**src/rtl/pal_pkg.sv**
```systemverilog
// Shared definitions for the PAL 4-bit code translator family.
// Widths and the preimage finder state encoding.
package pal_pkg;

    localparam int CODE_W    = 4;
    localparam int NUM_CODES = 16;

    typedef enum logic [1:0] {
        IDLE,
        SCAN,
        DONE
    } pal_inv_state_t;

endpackage

```
**src/rtl/pal_4b.sv**
```systemverilog
// Combinational 4-bit PAL code translator.
// Identity except 6->8, 9->6, 14->15.
module pal_4b
    import pal_pkg::*;
(
    input  logic [CODE_W-1:0] i_in,
    output logic [CODE_W-1:0] o_out
);

    always_comb begin
        o_out = i_in;
        unique case (i_in)
            4'd6:    o_out = 4'd8;
            4'd9:    o_out = 4'd6;
            4'd14:   o_out = 4'd15;
            default: o_out = i_in;
        endcase
    end

endmodule

```
**src/rtl/pal_4b_inv.sv**
```systemverilog
// Sequential preimage finder for pal_4b: one candidate per clock.
// Optional PAL_INV_MASK_EN adds out_mask and forces full 16-candidate scans.
module pal_4b_inv
    import pal_pkg::*;
#(
    parameter bit DESCEND = 1'b0
) (
    input  logic              clk,
    input  logic              rst_n,
    input  logic              in_valid,
    input  logic [CODE_W-1:0] in_code,
    output logic              in_ready,
    output logic              out_valid,
    input  logic              out_ready,
    output logic              out_found,
    output logic [CODE_W-1:0] out_index
`ifdef PAL_INV_MASK_EN
    ,
    output logic [NUM_CODES-1:0] out_mask
`endif
);

    localparam logic [CODE_W-1:0] FIRST = DESCEND ? 4'd15 : 4'd0;
    localparam logic [CODE_W-1:0] LAST  = DESCEND ? 4'd0  : 4'd15;

    pal_inv_state_t    r_state;
    logic [CODE_W-1:0] r_cnt;
    logic [CODE_W-1:0] r_code;
    logic              r_rdy;
    logic              r_valid;
    logic              r_found;
    logic [CODE_W-1:0] r_index;

    logic [CODE_W-1:0] w_img;
    logic              w_hit;
    logic              w_last;
    logic [CODE_W-1:0] w_next;

    pal_4b u_map (
        .i_in  (r_cnt),
        .o_out (w_img)
    );

    assign w_hit  = (w_img == r_code);
    assign w_last = (r_cnt == LAST);
    assign w_next = DESCEND ? (r_cnt - 4'd1) : (r_cnt + 4'd1);

`ifdef PAL_INV_MASK_EN
    logic [NUM_CODES-1:0] r_mask;
    assign out_mask = r_mask;
`endif

    always_ff @(posedge clk or negedge rst_n) begin
        if (!rst_n) begin
            r_state <= IDLE;
            r_cnt   <= '0;
            r_code  <= '0;
            r_rdy   <= 1'b1;
            r_valid <= 1'b0;
            r_found <= 1'b0;
            r_index <= '0;
`ifdef PAL_INV_MASK_EN
            r_mask  <= '0;
`endif
        end else begin
            unique case (r_state)
                IDLE: begin
                    if (in_valid && r_rdy) begin
                        r_code  <= in_code;
                        r_cnt   <= FIRST;
                        r_rdy   <= 1'b0;
                        r_found <= 1'b0;
                        r_index <= '0;
`ifdef PAL_INV_MASK_EN
                        r_mask  <= '0;
`endif
                        r_state <= SCAN;
                    end
                end
                SCAN: begin
`ifdef PAL_INV_MASK_EN
                    // Keep scanning past hits; only the first one sets the index.
                    if (w_hit) begin
                        r_mask[r_cnt] <= 1'b1;
                        if (!r_found) begin
                            r_found <= 1'b1;
                            r_index <= r_cnt;
                        end
                    end
                    if (w_last) begin
                        r_valid <= 1'b1;
                        r_state <= DONE;
                    end else begin
                        r_cnt <= w_next;
                    end
`else
                    if (w_hit) begin
                        r_found <= 1'b1;
                        r_index <= r_cnt;
                        r_valid <= 1'b1;
                        r_state <= DONE;
                    end else if (w_last) begin
                        r_found <= 1'b0;
                        r_index <= '0;
                        r_valid <= 1'b1;
                        r_state <= DONE;
                    end else begin
                        r_cnt <= w_next;
                    end
`endif
                end
                DONE: begin
                    if (out_ready) begin
                        r_valid <= 1'b0;
                        r_rdy   <= 1'b1;
                        r_state <= IDLE;
                    end
                end
                default: begin
                    r_valid <= 1'b0;
                    r_rdy   <= 1'b1;
                    r_state <= IDLE;
                end
            endcase
        end
    end

    assign in_ready  = r_rdy;
    assign out_valid = r_valid;
    assign out_found = r_found;
    assign out_index = r_index;

endmodule

```
**config.mk**
```make
export PLATFORM = ihp-sg13g2
export DESIGN_NAME = pal_4b_inv
export DESIGN_NICKNAME = d
export VERILOG_FILES = /design/src/rtl/pal_pkg.sv /design/src/rtl/pal_4b.sv /design/src/rtl/pal_4b_inv.sv
export SDC_FILE = /design/constraint.sdc
export NUM_CORES = 1
export LEC_CHECK = 0
export BUFFER_PORTS_ARGS = -buffer_cell sg13g2_buf_4
export CAP_MARGIN = 25
export CORE_MARGIN = 22
export CORE_UTILIZATION = 40
export DETAILED_ROUTE_END_ITERATION = 10
export SYNTH_ARGS = -nofsm -noshare
export SYNTH_HDL_FRONTEND = slang
export SYNTH_SLANG_ARGS = --single-unit
export TNS_END_PERCENT = 30
```
**constraint.sdc**
```tcl
create_clock -name clk -period 1.17 [get_ports clk]
set_input_delay 0.117 -clock clk [delete_from_list [all_inputs] [get_ports clk]]
set_output_delay 0.117 -clock clk [all_outputs]
set_load 0.05 [all_outputs]
```
==> flow_summary.toml, run 1 <==
[floorplan]
core_um2 = 4290
die_height_um = 111
floorplan.die_area_um2 = 12300
ios = 15
std_cell_rows = 17
initial_core_util_pct = 42.0
floorplan.die.width_um = 111
nWellTaps = 0

[power_and_ir_drop]
fin_total_pwr_mw = 2.69
standby_leakage_power_nw = 143
p_per_area_nw_per_um2 = 1230
ir_worst_vdd_mv = 11.8

[routing]
wl_per_cell_um = 21.8
detail-route-antenna-nets = 0
iteration_0_drc_count_of_the_detailed_router = 71
route.final.wire_length_um = 3340
drt_pass1_iterations = 4
drc = 0
number_of_vias_in_the_routed_layout = 924
avgViaCountPerCell = 6.04

[layout]
layoutNonFillerInstCount = 153
drive_above_1_share_pct = 23.5
filler_cell_count = 257
stdcell_area_um2 = 2200
finalNetCount = 160
multi_input_comb_area_um2 = 782
diodes = 0
areaGrowthSynthToFinish_pct = 21.9
ff_latch_area_um2 = 840

[sta]
finalMaxSlewViolations = 0
timing.setup.tns_ns = -0.249
postLayoutSetupSlackWorst_ns = -0.0457
min_period_over_period_pct = 104
fin_worst_skew_ns = 0.00609
max_slew_margin_pct = 90.7
final_setup_violations = 9
timing.fmax_ghz = 0.823
number_of_max_fanout_violations_in_the_final_report = 0
final.min_clock_period_ns = 1.22
finalHoldViolCount = 0
tightestPinTransition_ns = 0.233
rsz0062_at_grt = "yes"

[logic_synthesis]
mappedNetlistArea_um2 = 1800
synth_comb_area_leader = "simple AND/OR/NAND/NOR gates"
synth_nets = 119
synth_xor_xnor_area_share_pct = 0
synth-seq-cells = 17
number_of_instances_in_the_synthesized_netlist = 111
netlist-cell-type-count = 25
synth.mux.area_fraction_pct = 4.03
synthesis_warnings = 1
yosysSeqAreaShare_pct = 46.2
synth_compound_area_share_pct = 12.9
synth_area_per_cell_um2 = 16.2
yosys.area_share.simple_pct = 26.4

[clock_tree]
htreeDepth = 2
cts_max_path_buffers = 2
cts_sinks = 17
clk_transition_reported_paths_ns = 0.06
tritoncts = "done"
cts-hold-fix-buffers = 0
cts_root_buffer = "sg13g2_buf_2"
numCtsBuffers = 5
worstSkewPairLatency_ns = 0.19

[critical_path]
cp-start-kind = "register"
critPathArrivalTime_ns = 1.28
reg2reg_depth = 7
critical_path_required_ns = 1.23
crit_path_kind = "reg2reg"
crit_path_max_fanout = 6
crit_path_end_kind = "register"

[placed_design]
dp_hpwl_um = 2620
placed_area_um2 = 2060
gp_congestion = 0.483
placement.io_buffers = 14
place_ws_ns = -0.0757
place_inst = 140

[outcome]
status = "finished with violations"
failed_checks = "setup timing"

[grt]
antenna_found_initial = 0
grt.total_usage_pct = 4.07
global_route_wire_length_before_repair_um = 5480
first_global_vias = 930
grt_max_degree = 9
grt_overflow_total = 0

[job]
max_cap_violations = 0

[hold_path]
holdCritPathClass = "in2async"
==> per-stage QoR <==
| step | util (%) | hold WS, ns |
|---|---|---|
| 3_5_place_dp | 47.9 | 0.292 |
| 6_report | 51.2 | 0.102 |
| 5_1_grt | 51.2 | 0.0744 |
| 4_1_cts | 50.9 | 0.0940 |
| 2_1_floorplan | - | 0.214 |
| 3_3_place_gp | 47.9 | 0.292 |
==> state kept, by name, indices dropped and copies added (netlist names) <==
register and flops:
out_index 4, r_cnt 4, r_code 4, r_state 2
in_ready 1, out_found 1, out_valid 1
==> layout make-up <==
type                       instances  share of cell area (%)
sequential                        17                    38.3
timing repair buffer              39                    20.1
inverter                          13                    3.22
multi-input combinational         76                    35.6
clock buffer                       5                    2.07
clock inverter                     3                   0.744
==> cell families after synthesis <==
family | after synthesis
buf+inv | 18
compound gates | 23
flops | 17
mux | 4
simple gates | 49
==> power by group <==
part / switching (mW) / total [mW] / internal (mW)
Combinational: 0.625 / 1.19 / 0.563
Clock: 0.133 / 0.226 / 0.0925
Sequential: 0.153 / 1.28 / 1.13
Total: 0.912 / 2.69 / 1.78
==> critical path: stages (launching register included) <==
cell	delay (ns)
sg13g2_dfrbpq_2	0.23
sg13g2_and2_2	0.14
sg13g2_a221oi_1	0.08
sg13g2_o21ai_1	0.14
sg13g2_and4_2	0.26
sg13g2_buf_8	0.10
sg13g2_a21oi_2	0.06
sg13g2_o21ai_1	0.10
==> cells in the final DEF, fill, tap and decap left out, drive strengths merged, types with 2 or more instances in the layout <==
master,Yosys,layout
buf,5,44
dfrbpq,17,17
inv,13,16
o21ai,15,15
nand2,9,9
nand3,7,7
and2,7,7
nor2,6,6
mux2,4,4
nand3b,4,4
nor2b,3,3
nand4,3,3
nor3,3,3
a21oi,3,3
or4,3,3
a22oi,2,2
a221oi,2,2
==> cells in the mapped netlist (all sizes together) <==
cell    count  area share (%)
and4        1            0.91
inv        13             3.9
mux2        4             4.0
nor2        6             2.6
nand2b      1            0.50
nand3b      4             2.8
a21o        1            0.70
a21oi       3             1.8
and2        7             3.5
nor2b       3             1.5
nand2       9             3.6
nor3        3             1.5
o21ai      15             7.6
nand3       7             3.5
a22oi       2             1.2
nand4       3             1.8
buf         5             6.5
or4         3             2.6
and3        1            0.70
or3         1            0.70
a221oi      2             1.6
dfrbpq     17              46
==> final timing paths <==
check	start	endpoint	slack (ns)
worst max-delay path	r_cnt[1]	r_cnt[0]	-0.05
worst min-delay path	rst_n	out_found	0.10
worst max register to register	r_cnt[1]	r_cnt[0]	-0.05
worst min register to register	out_index[0]	out_index[0]	0.31
max in group asynchronous	rst_n	r_code[0]	0.78
min in group clk	in_valid	in_ready	0.12
==> routing by layer <==
layer / vias to the layer above / GRT usage [%] / routed length [µm]
Metal5: - / 0 / 0
Metal4: 0 / 0 / 214
Metal3: 41 / 5.50 / 1300
Metal2: 405 / 11.6 / 1820
Metal1: 478 / - / -
==> timing repair <==
item,CTS,global route
endpoints found under the hold margin,0,0
setup buffers,3,2
gates resized for setup,9,0
endpoints found under the setup margin,10,11
pin swaps,3,2
gates cloned,0,0
(Power assumes the default switching activity.)
==> run 2: changes to the inputs <==
Settings changed: PLACE_DENSITY set to 0.7, SKIP_CTS_REPAIR_TIMING set to 1.
==> run 2 against run 1 <==
The flow still finishes with violations (setup timing). Maximum frequency shrank 0.52%. Global-route usage shrank 0.23 points. Sequential share of layout area grew 0.94 points. Cell area shrank 2.4%. Clock skew grew 0.0056 ns. Power shrank 3.9%. Critical path type unchanged. Critical endpoint is now out_index[0]. Highest routed layer unchanged.
==> flow_summary.toml, run 2 (synthesis results as in run 1) <==
[placed_design]
dp_hpwl_um = 2520
place_ws_ns = -0.0927
placement.io_buffers = 14
gp_congestion = 0.480

[critical_path]
cp_cell_sequence = "buf_2, or3_1, a22oi_1, and4_2, buf_2, nand3_1, o21ai_1"
timing.critical_path.mode_cell = "sg13g2_buf_2"
critical_path.endpoint = "out_index[0]"
crit_path_top_delay_cell = "sg13g2_and4_2"
r2r_setup_slack_ns = -0.05
worstSetupStartpoint = "r_cnt[3]"
reg2reg_depth = 7
critical_path_required_ns = 1.23
crit_path_kind = "reg2reg"
worst_path_largest_cell_delay_ns = 0.24
crit_path_max_fanout = 8
r2r-start = "r_cnt[3]"
critPathArrivalTime_ns = 1.28
path_depth = 7
crit_path_end_kind = "register"
cp-start-kind = "register"
critical_path.top_delay_family = "simple AND/OR/NAND/NOR gates"
regToRegEndpoint = "out_index[0]"
crit_buf_inv = 2

[layout]
layout_commonest_cell = "sg13g2_buf_1"
finalNetCount = 159
drive_above_1_share_pct = 23.0
areaGrowthSynthToFinish_pct = 18.9
layout.core_utilization_pct = 50.0
final_cell_mix = "sg13g2_buf_1 (18), sg13g2_inv_1 (16), sg13g2_o21ai_1 (15)"
diodes = 0

[floorplan]
nWellTaps = 0
floorplan.die_area_um2 = 12300
floorplan.die.width_um = 111
ios = 15
die_height_um = 111
std_cell_rows = 17
core_um2 = 4290
initial_core_util_pct = 42.0

[clock_tree]
tritoncts = "done"
worstSkewPairLatency_ns = 0.19
clk_transition_reported_paths_ns = 0.06
numCtsBuffers = 5
cts_root_buffer = "sg13g2_buf_2"
htreeDepth = 2
cts_max_path_buffers = 2
cts_sinks = 17

[sta]
finalMaxSlewViolations = 0
timing.fmax_ghz = 0.818
number_of_max_fanout_violations_in_the_final_report = 0
max_slew_margin_pct = 90.9
timing.setup.tns_ns = -0.314
finalHoldViolCount = 0
postLayoutSetupSlackWorst_ns = -0.0520
fin_worst_skew_ns = 0.0117
final_setup_violations = 10
final.min_clock_period_ns = 1.22
min_period_over_period_pct = 104
rsz0062_at_grt = "yes"
tightestPinTransition_ns = 0.228

[power_and_ir_drop]
standby_leakage_power_nw = 146
combPwrFrac_pct = 41.7
power_frac_clock_pct = 8.8
seq_power_share_pct = 49.4
power.share.switching_pct = 34.2
fin_total_pwr_mw = 2.59
p_per_area_nw_per_um2 = 1210
p_switching_uw = 887
power_report.internal_total_mw = 1.70
ir_worst_vdd_mv = 6.01

[grt]
global_route_wire_length_before_repair_um = 5150
grt_overflow_total = 0
antenna_found_initial = 0
grt.total_usage_pct = 3.85
grt_max_degree = 9
first_global_vias = 871

[outcome]
status = "finished with violations"
failed_checks = "setup timing"

[hold_path]
holdCritPathClass = "in2reg"
startpoint_of_the_worst_hold_path = "in_code[2]"
whs_path_depth = 2

[routing]
route.final.wire_length_um = 3160
iteration_0_drc_count_of_the_detailed_router = 78
drc = 0
avgViaCountPerCell = 5.79
drt_pass1_iterations = 4
detail-route-antenna-nets = 0
wl_per_cell_um = 20.8
number_of_vias_in_the_routed_layout = 880

[job]
max_cap_violations = 0
run 2: cell count changes in the layout (fill, tap and decap cells not counted), sizes merged:
| cell | delta |
|---|---|
| buf | -1 |
run 2: final cells by class:
cell class,instances,area [µm²]
clock buffers,5,45.4
repair buffers,38,388
flip-flops and latches,17,840
multi-input cells,76,782
clock inverters,3,16.3
fillers,244,2140
inverters,13,70.8
run 2: routing by layer:
| metal | part of all wire [%] | track usage, % | vias to the layer above | wire, µm |
|---|---|---|---|---|
| Metal5 | 0 | 0 | - | 0 |
| Metal4 | 4.1 | 0.118 | 0 | 129 |
| Metal3 | 39 | 5.53 | 30 | 1220 |
| Metal2 | 57 | 10.4 | 373 | 1810 |
| Metal1 | - | - | 477 | - |
run 2: power groups by stage:
stage / registers (mW) / clock network (mW) / logic, mW
after floorplan: 1.36 / 0 / 0.717
after global placement: 1.27 / 0 / 1.04
after detailed placement: 1.28 / 0 / 1.06
after CTS: 1.27 / 0.236 / 1.07
after global routing: 1.31 / 0.253 / 1.19
final: 1.28 / 0.228 / 1.08
run 2: stage by stage:
stage | area, µm² | hold WS [ns] | cells
4_1_cts | 2120 | 0.105 | 150
6_report | 2140 | 0.114 | 152
5_1_grt | 2140 | 0.0953 | 152
3_5_place_dp | 2060 | 0.292 | 142
2_1_floorplan | 1800 | 0.214 | 111
3_3_place_gp | 2060 | 0.291 | 142
run 2: worst min path at each step:
stage               slack [ns]            to
detailed placement        0.29  out_index[2]
floorplan                 0.21      in_ready
global route               0.1     r_code[2]
CTS                       0.11     r_code[2]
finish                    0.11     r_code[2]
global placement          0.29  out_index[2]
==> run 3: changes to the inputs <==
Settings changed: PLACE_DENSITY 0.7 to 0.68.
Clock period 1.17 ns to 1.5 ns, I/O delays scaled along.
==> run 3 against run 2 <==
The flow now finishes without violations. Sequential power decreased by 23%. Worst hold slack gained 0.035 ns. Combinational power is 31% lower. Register-to-register slack improved by 0.15 ns. Non-clock buffer count fell by 16. First-iteration DRC count is 38% lower. Critical endpoint is now out_index[2].
==> flow_summary.toml, run 3 (synthesis results as in run 1) <==
[outcome]
status = "complete, no violations"

[grt]
first_global_vias = 826
grt_max_degree = 9
global_route_wire_length_before_repair_um = 4950
grt.total_usage_pct = 3.64
antenna_found_initial = 0
grt_overflow_total = 0

[sta]
timing.fmax_ghz = 0.714
max_slew_margin_pct = 90.7
fin_worst_skew_ns = 0.00892
finalMaxSlewViolations = 0
finalHoldViolCount = 0
timing.setup.tns_ns = 0
final_setup_violations = 0
tightestPinTransition_ns = 0.233
number_of_max_fanout_violations_in_the_final_report = 0
final.min_clock_period_ns = 1.40
min_period_over_period_pct = 93.3
rsz0062_at_grt = "no"
postLayoutSetupSlackWorst_ns = 0.100

[clock_tree]
cts_root_buffer = "sg13g2_buf_2"
worstSkewPairLatency_ns = 0.19
cts_sinks = 17
numCtsBuffers = 5
cts_max_path_buffers = 2
clk_transition_reported_paths_ns = 0.06
htreeDepth = 2
tritoncts = "done"

[floorplan]
die_height_um = 111
initial_core_util_pct = 42.0
std_cell_rows = 17
floorplan.die.width_um = 111
floorplan.die_area_um2 = 12300
nWellTaps = 0
core_um2 = 4290
ios = 15

[routing]
iteration_0_drc_count_of_the_detailed_router = 48
dr_wl_metal3_um = 1210
wl_per_cell_um = 22.0
detail-route-antenna-nets = 0
maxUsedRoutingLayer = "Metal4"
number_of_vias_in_the_routed_layout = 848
drc = 0
avgViaCountPerCell = 6.24
wl_metal2_um = 1680
drt_pass1_iterations = 4
route.final.wire_length_um = 2990
detailroute.wirelength.metal4_um = 103

[critical_path]
critPathArrivalTime_ns = 1.45
timing.critical_path.mode_cell = "sg13g2_o21ai_1"
worst_path_largest_cell_delay_ns = 0.27
critical_path_required_ns = 1.55
cp-start-kind = "register"
crit_path_top_delay_cell = "sg13g2_and4_2"
crit_path_max_fanout = 8
crit_path_end_kind = "register"
crit_path_kind = "reg2reg"
cp_cell_sequence = "and2_1, a221oi_1, o21ai_1, and4_2, buf_1, nand3_1, o21ai_1"

[layout]
layout_commonest_cell = "sg13g2_dfrbpq_1"
drive_above_1_share_pct = 17.6
diodes = 0
finalNetCount = 143
final_cell_mix = "sg13g2_dfrbpq_1 (17), sg13g2_inv_1 (16), sg13g2_o21ai_1 (15)"
areaGrowthSynthToFinish_pct = 11.4
stdcell_area_um2 = 2010

[placed_design]
place_ws_ns = 0.132
placed_area_um2 = 1950
placement.io_buffers = 14
dp_hpwl_um = 2310
gp_congestion = 0.484

[power_and_ir_drop]
standby_leakage_power_nw = 152
ir_worst_vdd_mv = 10.2
p_per_area_nw_per_um2 = 954

[job]
max_cap_violations = 0

[hold_path]
holdCritPathClass = "in2reg"
==> run 3: cell count changes in the layout (fill, tap and decap cells not counted), sizes merged <==
| cell | delta |
|---|---|
| buf | -16 |
==> run 3: critical path, delay by kind of cell, from the launching register on <==
kind,cells,cell delay (ns)
flops,1,0.25
buf+inv,1,0.15
simple gates,3,0.55
compound gates,3,0.32
==> run 3: path summary, 6_finish.rpt <==
check / from / endpoint / slack (ns) / depth (start not counted)
setup reg to reg: r_cnt[2] / out_index[2] / 0.10 / 7
min in group asynchronous: rst_n / r_cnt[2] / 0.17 / 1
max in group asynchronous: rst_n / r_code[3] / 1.05 / 2
setup / recovery: r_cnt[2] / out_index[2] / 0.10 / 7
hold reg to reg: out_index[3] / out_index[3] / 0.31 / 2
hold / removal: in_code[1] / r_code[1] / 0.15 / 2
==> run 3: metrics by stage <==
| stage | std cells | hold slack (ns) | utilization (%) | power [mW] |
|---|---|---|---|---|
| finish | 136 | 0.149 | 46.8 | 1.91 |
| global route | 136 | 0.129 | 46.8 | 2.03 |
| floorplan | 111 | 0.247 | - | 1.62 |
| detailed placement | 128 | 0.296 | 45.4 | 1.74 |
| CTS | 136 | 0.142 | 46.8 | 1.92 |
| global placement | 128 | 0.294 | 45.4 | 1.73 |
==> run 3: metal layers <==
metal,global-route usage (%),vias to the layer above
Metal1,-,445
Metal2,9.99,377
Metal3,5.21,26
Metal4,0,0
Metal5,0,-
==> run 3: where the power goes <==
part / switching [mW] / internal (mW)
clock: 0.107 / 0.0723
sequential: 0.116 / 0.871
combinational: 0.443 / 0.305
==> run 3: layout make-up <==
type	count	area, µm²
repair buffers	22	261
clock buffers	5	45.4
multi-input cells	76	780
fillers	260	2280
flip-flops and latches	17	833
inverters	13	70.8
clock inverters	3	16.3
